**src/rtl/fetch_queue_unit.sv**
```systemverilog
// Instruction-fetch unit. It owns the fetch PC, issues requests to a one-cycle-latency
// instruction memory, and queues the returned words with their PCs for decode.
module fetch_queue_unit #(
  parameter int unsigned           ADDR_WIDTH = 32,
  parameter int unsigned           INST_WIDTH = 32,
  parameter logic [ADDR_WIDTH-1:0] RESET_ADDR = '0,
  parameter int unsigned           DEPTH      = 4
) (
  input  logic                  clk,
  input  logic                  reset,
  input  logic                  redirect_valid,
  input  logic [ADDR_WIDTH-1:0] redirect_addr,
  output logic                  imem_req,
  output logic [ADDR_WIDTH-1:0] imem_addr,
  input  logic [INST_WIDTH-1:0] imem_rdata,
  output logic                  out_valid,
  output logic [INST_WIDTH-1:0] out_inst,
  output logic [ADDR_WIDTH-1:0] out_pc,
  input  logic                  out_ready
);

  localparam int unsigned PtrW = $clog2(DEPTH);
  localparam int unsigned CntW = $clog2(DEPTH + 1);

  logic [ADDR_WIDTH-1:0] fetch_pc_q;
  logic [ADDR_WIDTH-1:0] inflight_pc_q;
  logic                  inflight_q;
  logic [PtrW-1:0]       wr_ptr_q;
  logic [PtrW-1:0]       rd_ptr_q;
  logic [CntW-1:0]       count_q;

  logic [INST_WIDTH-1:0] inst_mem [DEPTH];
  logic [ADDR_WIDTH-1:0] pc_mem   [DEPTH];

  logic [CntW:0] used_slots;
  logic          issue;
  logic          enq;
  logic          deq;
  logic          unused_addr_bits;

  // Low address bits of a redirect are forced to zero, so they never reach the PC.
  assign unused_addr_bits = ^redirect_addr[1:0];

  always_comb begin
    used_slots = {1'b0, count_q} + (CntW + 1)'(inflight_q);
    // Credit comes from registered state only; a same-cycle dequeue frees nothing yet.
    issue      = !reset && !redirect_valid && (used_slots < (CntW + 1)'(DEPTH));
    enq        = inflight_q && !reset && !redirect_valid;
    deq        = (count_q != '0) && out_ready;
  end

  assign imem_req  = issue;
  assign imem_addr = fetch_pc_q;
  assign out_valid = (count_q != '0);
  assign out_inst  = inst_mem[rd_ptr_q];
  assign out_pc    = pc_mem[rd_ptr_q];

  always_ff @(posedge clk) begin
    if (reset) begin
      fetch_pc_q    <= RESET_ADDR;
      inflight_pc_q <= '0;
      inflight_q    <= 1'b0;
      wr_ptr_q      <= '0;
      rd_ptr_q      <= '0;
      count_q       <= '0;
    end else if (redirect_valid) begin
      // Flush everything; the response due next cycle is dropped via inflight_q.
      fetch_pc_q <= {redirect_addr[ADDR_WIDTH-1:2], 2'b00};
      inflight_q <= 1'b0;
      wr_ptr_q   <= '0;
      rd_ptr_q   <= '0;
      count_q    <= '0;
    end else begin
      if (issue) begin
        fetch_pc_q    <= fetch_pc_q + ADDR_WIDTH'(4);
        inflight_pc_q <= fetch_pc_q;
      end
      inflight_q <= issue;
      if (enq) wr_ptr_q <= wr_ptr_q + PtrW'(1);
      if (deq) rd_ptr_q <= rd_ptr_q + PtrW'(1);
      if (enq && !deq) begin
        count_q <= count_q + CntW'(1);
      end else if (!enq && deq) begin
        count_q <= count_q - CntW'(1);
      end
    end
  end

  always_ff @(posedge clk) begin
    if (enq) begin
      inst_mem[wr_ptr_q] <= imem_rdata;
      pc_mem[wr_ptr_q]   <= inflight_pc_q;
    end
  end

endmodule

```
**config.mk**
```make
export PLATFORM = ihp-sg13g2
export DESIGN_NAME = fetch_queue_unit
export DESIGN_NICKNAME = d
export VERILOG_FILES = /design/src/rtl/fetch_queue_unit.sv
export SDC_FILE = /design/constraint.sdc
export NUM_CORES = 1
export LEC_CHECK = 0
export ABC_AREA = 0
export BUFFER_PORTS_ARGS = -buffer_cell sg13g2_buf_1
export CORE_ASPECT_RATIO = 0.75
export CORE_MARGIN = 24
export CORE_UTILIZATION = 58
export CTS_CLUSTER_SIZE = 7
export DETAILED_ROUTE_END_ITERATION = 10
export PLACE_DENSITY_LB_ADDON = 0.1
export SYNTH_ARGS = -nofsm -noshare
export SYNTH_HDL_FRONTEND = slang
export SYNTH_SLANG_ARGS = --single-unit
```
**constraint.sdc**
```tcl
create_clock -name clk -period 1.6 [get_ports clk]
set_input_delay 0.4 -clock clk [delete_from_list [all_inputs] [get_ports clk]]
set_output_delay 0.4 -clock clk [all_outputs]
set_load 0.005 [all_outputs]
```
## Yosys cells after proc, flatten, opt, wreduce, memory -nomap -nowiden

Memories as Yosys holds them, arrays and structs flattened. A register that Yosys moved wholly into a read port is not among the register bits.
Cells that the tools add are included.

- Flip-flop bits (word level): 72
- RAM bits: 256
- Input port bits: 68
- Output and inout bits: 98
- Word-level logic and storage cells: 43
- Memories: 2

Memory list:

| memory | depth | bits a word | read ports | clocked after memory_dff | wr ports | RTL line | RTL |
|---|---|---|---|---|---|---|---|
| inst_mem | 4 | 32 | 1 | 1 | 1 | 32 | `logic [INST_WIDTH-1:0] inst_mem [DEPTH];` |
| pc_mem | 4 | 32 | 1 | 1 | 1 | 33 | `logic [ADDR_WIDTH-1:0] pc_mem [DEPTH];` |

- $add $sub $neg: 6
- Order comparisons: 1
- Muxes and demuxes: 10
- Bitwise operators: 1
- Reductions and logical operators: 16

Operators by type and width:

| operator | number |
|---|---|
| $mux 32 | 2 |
| $add 32x3->32 const B | 1 |
| $mux 2 | 4 |
| $logic_and 1x1->1 | 7 |
| $mux 3 | 2 |
| $add 2x1->2 const B | 2 |
| $add 3x1->4 | 1 |
| $logic_not 1->1 | 4 |
| $lt 4x3->1 const B | 1 |
| $reduce_bool 2->1 | 2 |
| $add 3x1->3 const B | 1 |
| $reduce_bool 3->1 | 1 |
| $sub 3x1->3 const B | 1 |
| $mux 1 | 2 |
| $reduce_and 2->1 | 1 |
| $reduce_or 2->1 | 1 |
| $not 1->1 | 1 |

## Depth between registers and ports, before layout

Gate-level depths: netlist (run 1).

- Word-level depth: 7
- Gate-level depth with buffers: 9
- Gate-level depth less buffers: 6

## Worst setup path before layout (run 1)

No wires, ideal clock.

- Path type: in2out
- From: input port redirect_valid
- To: output port imem_req
- Arrival: 1113 ps
- Data required time: 1200 ps
- Setup slack: 87 ps
- Stages on the path: 7
- Path buffers: 4
- Path through: buf_2 nor3_1 nand2_1 buf_2 inv_4 buf_2 buf_2

- Longest elaborated chain between the ends: 3

RTL lines:

| element | RTL line | RTL |
|---|---|---|
| from (decl) | 11 | `input logic redirect_valid,` |
| $logic_not 1->1 | 47 | `issue = !reset && !redirect_valid && (used_slots < (CntW + 1)'(DEPTH));` |
| $logic_and 1x1->1 (2 in series) | 47 |  |
| to (decl) | 13 | `output logic imem_req,` |

Every way passes these cells.

==> results of run 1 <==
-- how the worst max path moves through the flow --
| stage | cells after the start | start | to |
|---|---|---|---|
| 3_3_place_gp | 7 | redirect_valid | pc_mem[3][28]$_DFFE_PP_ |
| 4_1_cts | 4 | flip-flop | out_pc[24] |
| 2_1_floorplan | 7 | redirect_valid | imem_req |
| 5_1_grt | 4 | flip-flop | out_inst[21] |
| 3_5_place_dp | 8 | redirect_valid | imem_addr[12]$_SDFFE_PP0P_ |
| 6_report | 4 | flip-flop | out_inst[16] |
-- synthesized netlist by cell type --
cell and n:
a21o_1 2, a21o_2 1, a21oi_1 57, a21oi_2 1, a221oi_1 1, a22oi_1 18
and2_1 9, and4_1 6, buf_1 58, buf_2 26, buf_4 3, buf_8 3
dfrbpq_1 318, inv_1 12, inv_4 1, mux2_1 259, mux2_2 1, mux4_1 62
nand2_1 90, nand2b_1 3, nand3_1 15, nand3b_1 2, nand4_1 12, nor2_1 30
nor2_2 1, nor2b_1 4, nor3_1 12, nor4_1 1, nor4_2 2, o21ai_1 17
or2_1 4, or4_1 1, tiehi 1, tielo 1, xnor2_1 5, xor2_1 5
-- power by group through the flow --
stage / Combinational (mW) / Sequential [mW] / Clock [mW]
after CTS: 1.02 / 11.4 / 7.16
after detailed placement: 1.00 / 11.5 / 0
after global placement: 0.990 / 11.5 / 0
after global routing: 1.12 / 11.5 / 7.44
final: 1.01 / 11.4 / 7.10
after floorplan: 0.661 / 11.5 / 0
-- state kept, by name, indices dropped and copies added, names as in the netlist, named ones only --
signal         count
inflight_pc_q     30
wr_ptr_q           2
imem_addr         30
inflight_q         1
rd_ptr_q           2
pc_mem           120
inst_mem         128
count_q            3
-- routing by layer --
| layer | vias up | GRT usage, % | share of wire (%) |
|---|---|---|---|
| Metal5 | - | 0 | 0.10 |
| Metal4 | 3 | 0 | 1.1 |
| Metal3 | 89 | 15.2 | 46 |
| Metal2 | 4123 | 21.0 | 53 |
| Metal1 | 4941 | - | - |
-- kinds of logic (layout without fill, tap and decap cells) --
family	count (synthesis)	after routing	synth area share [%]
other cells	2	322	0.0554
mux	322	322	27.0
xor+xnor	10	10	0.554
simple gates	192	192	6.18
buf+inv	103	369	3.23
compound gates	97	97	3.57
flops	318	318	59.4
-- per-stage QoR --
stage | hold slack, ns | area [um^2] | util (%)
finish | 0.263 | 33000 | 74.2
detailed placement | 0.309 | 30500 | 68.4
global placement | 0.308 | 30500 | 68.4
floorplan | 0.299 | 28500 | -
CTS | 0.242 | 32900 | 74.0
global route | 0.238 | 33000 | 74.2
-- worst register-to-register path, stage delays in order, from the launching register on --
cell      delay (ns)
dfrbpq_1        0.23
nand4_1         0.27
nor4_2          0.21
buf_1           0.20
nand4_1         0.17
mux2_1          0.16
a21oi_1         0.08
-- final cells by class --
cell class,count,area (um^2)
Clock buffer,57,2390
Clock inverter,1,10.9
Fill cell,1779,11500
Inverter,13,76.2
Multi-Input combinational cell,621,9790
Sequential cell,318,15600
Tie cell,322,2340
Timing Repair Buffer,298,2820
-- timing repair --
action,in CTS,in global routing
endpoints found under the setup margin,39,45
setup buffers,1,1
pin swaps,1,1
gates resized for setup,11,14
==> qor.txt, run 1 <==
Outcome: finished clean
RSZ-0062 raised after global routing: false
Placeable Area: 44500 um^2
Sequential fraction of design power: 58.5%
Initial antenna violation count: 0
Net Sw Frac: 15.2%
Final wirelength: 46400 um
Reg2Reg Depth: 6
PwrDens: 592 nW/um^2
Fin Setup TNS: 0 ns
Max Cap Violations: 0
# port buffers: 159
Worst path top cell family by delay: buffers and inverters
TAP cells: 0
I/O pin count: 166
WL Metal3: 21500 um
Tot GR Track Use: 8.92%
Via count: 9156
Fraction of layout cells with a size suffix above 1: 8.77%
End of the worst register-to-register path: imem_addr[22]$_SDFFE_PP0P_
Wire length per cell: 28.5 um
Crit Path Category: flip-flop to output port
Clk buf depth: 3
CTS H-tree lvls: 3
Area delta synth->final: 25.9%
CP required: 1.20 ns
Worst slew pin tran: 0.255 ns
Worst-Skew Late Latency: 0.31 ns
Clock Power Share: 36.3%
Die Ht: 232 um
Final hold violations: 0
Sequential-to-total area share from yosys stat: 59.4%
Metal4 WL post-DR: 496 um
Final setup fails: 0
Leakage: 956 nW
Combinational power share: 5.2%
Detailed placement HPWL: 35400 um
Starting density of the core: 58.9%
Row count: 48
Worst hold path stage count: 3
Worst R2R Start: imem_addr[14]$_SDFFE_PP0P_
Yosys top cell by area: dfrbpq_1
Slew margin rel.: 89.8%
Layout Nets: 1697
Die footprint: 68100 um^2
Yosys reg bits: 318
Crit-path most repeated cell: buf_4
R2r setup slk: 0.17 ns
Slowest CP cell: mux4_1
Buffers & Inverters on Critical Path: 3
# clock sinks: 318
Post-route insts no fill: 1630
Total CTS buffers: 55
Skew final: 0.00885 ns
CTS Hold Bufs: 0
Max-fanout violation count: 0
Placed cells: 1570
Min-delay src: redirect_addr[27]
Syn. warnings: 1
Synth area leaders: dfrbpq_1 (59%), mux2_1 (18%), mux4_1 (9.0%)
Ant diodes: 0
Fmax: 657 MHz
Setup ws final: 0.0779 ns
Fin. max-slew vios: 0
Post-layout min period: 1.52 ns
Worst Path Arrival: 1.12 ns
Worst Setup Start Kind: flip-flop
Most frequent cells in the layout: tiehi (318), dfrbpq_1 (317), mux2_1 (259)
First-pass GRT wire length: 72400 um
Total grt overflow: 0
Avg Vias per Cell: 5.62
Detailed-route DRC error count: 0
Root Driver: buf_8
Total iterations of the first detailed-routing run: 4
VDD IR max: 24.3 mV
Endpoint, Worst Hold: imem_addr[27]$_SDFFE_PP0P_
Mapped Cells: 1044
Hold crit path type: primary input to flip-flop
Post-Syn Area: 26200 um^2
Metal2 wire length: 24400 um
1st-iter DRT viols: 319
Internal power: 16.6 mW
Worst stage delay on the critical path: 0.26 ns
Clock-pin slew on the worst setup and hold paths: 0.03 ns
Die Span X: 294 um
Vias in the first global route: 10.3k
Critical path fanouts, max: 5
Synth unique cells: 36
CTS tree: built
Worst-path cell chain: buf_4, buf_4, mux4_1, buf_1
Antenna-violating nets left: 0
Largest net degree at the start of global routing: 9
Final period util: 95.1%
Psw: 2.97 mW
Yosys top cell area share: 59.4%
Pre-CTS WS: 0.0266 ns
CP endpoint kind: output port
Pwr Total: 19.5 mW
Synth Area per Inst: 25.1 um^2
GPL Wtd Cong: 0.548
Commonest non-fill, non-tap cell in the layout: tiehi
No activity file was read; power rests on OpenSTA's default activity.
==> run 2, diff against run 1 <==
Settings changed: CORE_UTILIZATION 58 to 52.
Clock period 1.6 ns to 1.35 ns, I/O delays scaled along.
==> qor.txt, run 2 (synthesis gave the netlist of run 1 again) <==
Leakage: 1200 nW (was 956 nW)
Final wirelength: 46500 um (was 46400 um)
Critical path fanouts, max: 5 (unchanged)
Hold Worst Slack: 0.195 ns (was 0.263 ns)
Outcome: finished with violations (was finished clean)
Antenna-violating nets left: 0 (unchanged)
Worst-Skew Late Latency: 0.32 ns (was 0.31 ns)
Violated checks: negative setup slack
Worst Setup Start Kind: flip-flop (unchanged)
Die Ht: 242 um (was 232 um)
Avg Vias per Cell: 5.48 (was 5.62)
Final Cell Area: 33800 um^2 (was 33000 um^2)
# port buffers: 159 (unchanged)
GPL Wtd Cong: 0.537 (was 0.548)
Worst slew pin tran: 0.209 ns (was 0.255 ns)
PwrDens: 686 nW/um^2 (was 592 nW/um^2)
Post-layout min period: 1.44 ns
TAP cells: 0 (unchanged)
Final setup fails: 62 (was 0)
Psw: 3.51 mW (was 2.97 mW)
Fmax: 692 MHz
Skew final: 0.00904 ns (was 0.00885 ns)
Max Cap Violations: 0 (unchanged)
Max-fanout violation count: 0 (unchanged)
Worst path top cell family by delay: buffers and inverters (unchanged)
Initial antenna violation count: 0 (unchanged)
Net Sw Frac: 15.1% (was 15.2%)
Detailed-route DRC error count: 0 (unchanged)
Clock-pin slew on the worst setup and hold paths: 0.03 ns (about the same)
Detailed placement HPWL: 35600 um (was 35400 um)
Starting density of the core: 53.5% (was 58.9%)
Tot GR Track Use: 8.20% (was 8.92%)
Die footprint: 74500 um^2 (was 68100 um^2)
Filler Cells Inserted: 2143 (was 1779)
Worst hold path stage count: 3 (unchanged)
I/O pin count: 166 (unchanged)
Total CTS buffers: 55 (unchanged)
Crit Path Category: flip-flop to output port (unchanged)
Final period util: 107%
Internal power: 19.7 mW (was 16.6 mW)
Slowest CP cell: mux4_1 (unchanged)
Row count: 50 (was 48)
Pwr Total: 23.2 mW (was 19.5 mW)
Layout Nets: 1729 (was 1697)
Metal4 WL post-DR: 290 um (was 496 um)
Fin Setup TNS: -3.83 ns (was 0 ns)
Combinational power share: 5.4% (was 5.2%)
Area delta synth->final: 28.9% (was 25.9%)
RSZ-0062 raised after global routing: true (was false)
Worst stage delay on the critical path: 0.25 ns (was 0.26 ns)
WL Metal3: 21900 um (was 21500 um)
Hold crit path type: primary input to flip-flop (unchanged)
Setup ws final: -0.0947 ns (was 0.0779 ns)
DP Area: 30800 um^2 (was 30500 um^2)
Largest registers: inst_mem x128, pc_mem x120 (unchanged)
Placeable Area: 49000 um^2 (was 44500 um^2)
Worst path depth: 4 (unchanged)
Worst Path Arrival: 1.11 ns (was 1.12 ns)
Buffers & Inverters on Critical Path: 3 (unchanged)
Total iterations of the first detailed-routing run: 4 (unchanged)
Register name with the most flops: inst_mem (unchanged)
Final hold violations: 0 (unchanged)
Clk buf depth: 3 (unchanged)
Largest net degree at the start of global routing: 9 (unchanged)
Commonest non-fill, non-tap cell in the layout: tiehi (unchanged)
Sequential fraction of design power: 58.4% (was 58.5%)
Clock Power Share: 36.3% (about the same)
CTS H-tree lvls: 3 (unchanged)
Via count: 9104 (was 9156)
1st-iter DRT viols: 384 (was 319)
CTS Hold Bufs: 0 (unchanged)
Worst-path cell chain: buf_8, buf_8, mux4_1, buf_2 (was buf_4, buf_4, mux4_1, buf_1)
Metal2 wire length: 24300 um (was 24400 um)
Total grt overflow: 0 (unchanged)
Crit-path most repeated cell: buf_8 (was buf_4)
Root Driver: buf_8 (unchanged)
Reg2Reg Depth: 7 (was 6)
CP endpoint kind: output port (unchanged)
First-pass GRT wire length: 71900 um (was 72400 um)
Wire length per cell: 28.0 um (was 28.5 um)
Slew margin rel.: 91.7% (was 89.8%)
# clock sinks: 318 (unchanged)
Pre-CTS WS: -0.0987 ns (was 0.0266 ns)
VDD IR max: 13.0 mV (was 24.3 mV)
Fraction of layout cells with a size suffix above 1: 12.4% (was 8.77%)
Fin. max-slew vios: 0 (unchanged)
Vias in the first global route: 10.1k (was 10.3k)
CTS tree: built (unchanged)
Ant diodes: 0 (unchanged)
Max reg flops: 128 (unchanged)
Die Span X: 307 um (was 294 um)
Most frequent cells in the layout: tiehi (318), dfrbpq_1 (315), mux2_1 (259) (was tiehi (318), dfrbpq_1 (317), mux2_1 (259))
CP required: 1.01 ns (was 1.20 ns)
## run 2: cell count changes in the layout (fill, tap and decap cells not counted), moves of 2 or more
cell | before | now
buf_1 | 222 | 200
dfrbpq_2 | 1 | 3
buf_4 | 32 | 23
nor3_2 | 0 | 4
nor3_1 | 12 | 8
buf_16 | 50 | 56
buf_2 | 23 | 63
dfrbpq_1 | 317 | 315
buf_8 | 28 | 45
## run 2: area by class of cell
class | count | area, um^2 | share of cell area (%)
sequential | 318 | 15600 | 46.1
multi-input combinational | 621 | 9830 | 29.1
timing repair buffer | 330 | 3570 | 10.6
clock buffer | 57 | 2390 | 7.07
tie | 322 | 2340 | 6.91
inverter | 13 | 76.2 | 0.225
clock inverter | 1 | 10.9 | 0.0322
## run 2: timing repair
item                       4_1_cts  5_1_grt
setup buffers                   11        8
cloned                           0        0
gates resized for setup         37       41
pin swaps                        2        7
setup endpoints to repair       63       85
## run 2: metrics by stage
step                std cells  util (%)
global placement         1587      62.8
floorplan                1364         -
detailed placement       1587      62.8
global route             1662      69.0
finish                   1662      69.0
CTS                      1656      68.4
## run 2: final timing paths
check                             startpoint  slack [ns]                         end
hold reg to reg    inst_mem[0][12]$_DFFE_PP_        0.31   inst_mem[0][12]$_DFFE_PP_
hold / removal             redirect_addr[11]        0.20  imem_addr[11]$_SDFFE_PP0P_
setup / recovery                   flip-flop       -0.09                out_inst[14]
setup reg to reg  imem_addr[14]$_SDFFE_PP0P_        0.08  imem_addr[18]$_SDFFE_PP0P_
## run 2: layer usage
metal   share of wire, %  vias to the layer above  GRT usage, %
Metal1                 -                     5016             -
Metal2                52                     4011          19.2
Metal3                47                       77          14.1
Metal4              0.62                        0             0
Metal5                 0                        -             0
## run 2: power groups by stage
stage	Combinational [mW]	Sequential [mW]	Clock (mW)
floorplan	0.783	13.6	0
global placement	1.19	13.6	0
detailed placement	1.21	13.6	0
CTS	1.23	13.5	8.50
global route	1.39	13.6	8.83
finish	1.25	13.5	8.41
## run 2: tightest hold or removal path: cells and delay by family
family	cells	cell delay [ns]
buffers and inverters	1	0.05
AO/OA/AOI/OAI	1	0.05
AND/OR/NAND/NOR	1	0.04
==> run 3, diff against run 2 <==
Settings changed: RECOVER_POWER set to 25.
==> qor.txt, run 3 (synthesis gave the netlist of run 1 again) <==
Worst Path Arrival: 1.11 ns (about the same)
Placeable Area: 49000 um^2 (unchanged)
Area delta synth->final: 28.6% (was 28.9%)
Slowest CP cell: mux4_1 (unchanged)
1st-iter DRT viols: 375 (was 384)
CP required: 1.01 ns (about the same)
Worst-Skew Late Latency: 0.32 ns (about the same)
Fraction of layout cells with a size suffix above 1: 11.5% (was 12.4%)
Total grt overflow: 0 (unchanged)
Final wirelength: 46500 um (about the same)
End-of-flow core utilization: 68.8% (was 69.0%)
Worst-path cell chain: buf_8, buf_8, mux4_1, buf_2 (unchanged)
Filler Cells Inserted: 2149 (was 2143)
Max-fanout violation count: 0 (unchanged)
TAP cells: 0 (unchanged)
Clock-pin slew on the worst setup and hold paths: 0.03 ns (about the same)
Final period util: 107% (about the same)
DP Area: 30800 um^2 (unchanged)
Storage cell area: 15600 um^2 (about the same)
Detailed-route DRC error count: 0 (unchanged)
# port buffers: 159 (unchanged)
Initial antenna violation count: 0 (unchanged)
CP endpoint kind: output port (unchanged)
Crit-path most repeated cell: buf_8 (unchanged)
Layout Nets: 1729 (unchanged)
Hold Worst Slack: 0.196 ns (was 0.195 ns)
Avg Vias per Cell: 5.51 (was 5.48)
Vias in the first global route: 10.1k (unchanged)
Placed cells: 1587 (unchanged)
Outcome: finished with violations (unchanged)
Pwr Total: 23.2 mW (about the same)
Root Driver: buf_8 (unchanged)
Most frequent cells in the layout: tiehi (318), dfrbpq_1 (317), mux2_1 (259) (was tiehi (318), dfrbpq_1 (315), mux2_1 (259))
Worst stage delay on the critical path: 0.25 ns (about the same)
Die Ht: 242 um (unchanged)
Multi-input logic area: 9810 um^2 (was 9830 um^2)
Row count: 50 (unchanged)
PwrDens: 688 nW/um^2 (was 686 nW/um^2)
Via count: 9152 (was 9104)
Ant diodes: 0 (unchanged)
Final setup fails: 64 (was 62)
Tot GR Track Use: 8.20% (unchanged)
Register name with the most flops: inst_mem (unchanged)
Largest registers: inst_mem x128, pc_mem x120 (unchanged)
Leakage: 1200 nW (about the same)
RSZ-0062 raised after global routing: true (unchanged)
Worst path top cell family by delay: buffers and inverters (unchanged)
Worst Setup Start Kind: flip-flop (unchanged)
Detailed placement HPWL: 35600 um (unchanged)
I/O pin count: 166 (unchanged)
CTS H-tree lvls: 3 (unchanged)
Total CTS buffers: 55 (unchanged)
Clk buf depth: 3 (unchanged)
Starting density of the core: 53.5% (unchanged)
Die Span X: 307 um (unchanged)
Violated checks: negative setup slack (unchanged)
First-pass GRT wire length: 71900 um (unchanged)
Post-route insts no fill: 1662 (unchanged)
Largest net degree at the start of global routing: 9 (unchanged)
Setup ws final: -0.0937 ns (was -0.0947 ns)
Total iterations of the first detailed-routing run: 4 (unchanged)
Slew margin rel.: 88.5% (was 91.7%)
Fin Setup TNS: -3.79 ns (was -3.83 ns)
Max reg flops: 128 (unchanged)
GPL Wtd Cong: 0.537 (unchanged)
Pre-CTS WS: -0.0987 ns (unchanged)
Critical path fanouts, max: 5 (unchanged)
Final hold violations: 0 (unchanged)
Max Cap Violations: 0 (unchanged)
Antenna-violating nets left: 0 (unchanged)
Buffers & Inverters on Critical Path: 3 (unchanged)
Fin. max-slew vios: 0 (unchanged)
# clock sinks: 318 (unchanged)
Worst slew pin tran: 0.288 ns (was 0.209 ns)
Commonest non-fill, non-tap cell in the layout: tiehi (unchanged)
Post-layout min period: 1.44 ns (about the same)
Wire length per cell: 28.0 um (about the same)
Final Cell Area: 33700 um^2 (was 33800 um^2)
Hold crit path type: primary input to flip-flop (unchanged)
Crit Path Category: flip-flop to output port (unchanged)
Fmax: 693 MHz (was 692 MHz)
CTS tree: built (unchanged)
VDD IR max: 12.9 mV (was 13.0 mV)
Die footprint: 74500 um^2 (unchanged)
Skew final: 0.00920 ns (was 0.00904 ns)
[run 3: changes by cell type in the layout (fill, tap and decap cells not counted), moves of 2 or more]
cell,before,now
dfrbpq_1,315,317
buf_2,63,59
buf_1,200,210
buf_4,23,18
dfrbpq_2,3,1
nor3_1,8,10
nor3_2,4,2
[run 3: area by class of cell]
class	count	share of cell area, %
clock buffers	57	7.09
clock inverters	1	0.0323
inverters	13	0.226
multi-input cells	621	29.1
flip-flops and latches	318	46.2
tie cells	322	6.93
repair buffers	330	10.4
[run 3: routing by layer]
layer	GRT usage, %	wire (um)
Metal5	0	0
Metal4	0	402
Metal3	14.1	21900
Metal2	19.2	24200
[run 3: timing repair]
action	CTS	global route
pin swaps	2	7
hold buffers	0	0
resized for setup	37	41
cloned	0	0
endpoints found under the setup margin	63	85
setup buffers	11	8
[run 3: worst reg2reg max path: cells and delay by family, from the launching register on]
family	cells	stage delay [ns]
muxes	1	0.16
and+or+nand+nor	2	0.19
buffers and inverters	5	0.69
DFF	1	0.19
[run 3: path summary, 6_finish.rpt]
| kind | cells after the start | slack [ns] | end | start |
|---|---|---|---|---|
| hold reg to reg | 1 | 0.31 | inst_mem[0][12]$_DFFE_PP_ | inst_mem[0][12]$_DFFE_PP_ |
| hold / removal | 3 | 0.20 | imem_addr[11]$_SDFFE_PP0P_ | redirect_addr[11] |
| setup / recovery | 4 | -0.09 | out_inst[14] | flip-flop |
| setup reg to reg | 8 | -0.01 | pc_mem[0][8]$_DFFE_PP_ | inflight_q$_SDFF_PP0_ |
[run 3: power breakdown]
group	switching, mW	total (mW)	internal [mW]
Combinational	0.551	1.24	0.694
Clock	2.78	8.41	5.63
Sequential	0.179	13.5	13.4
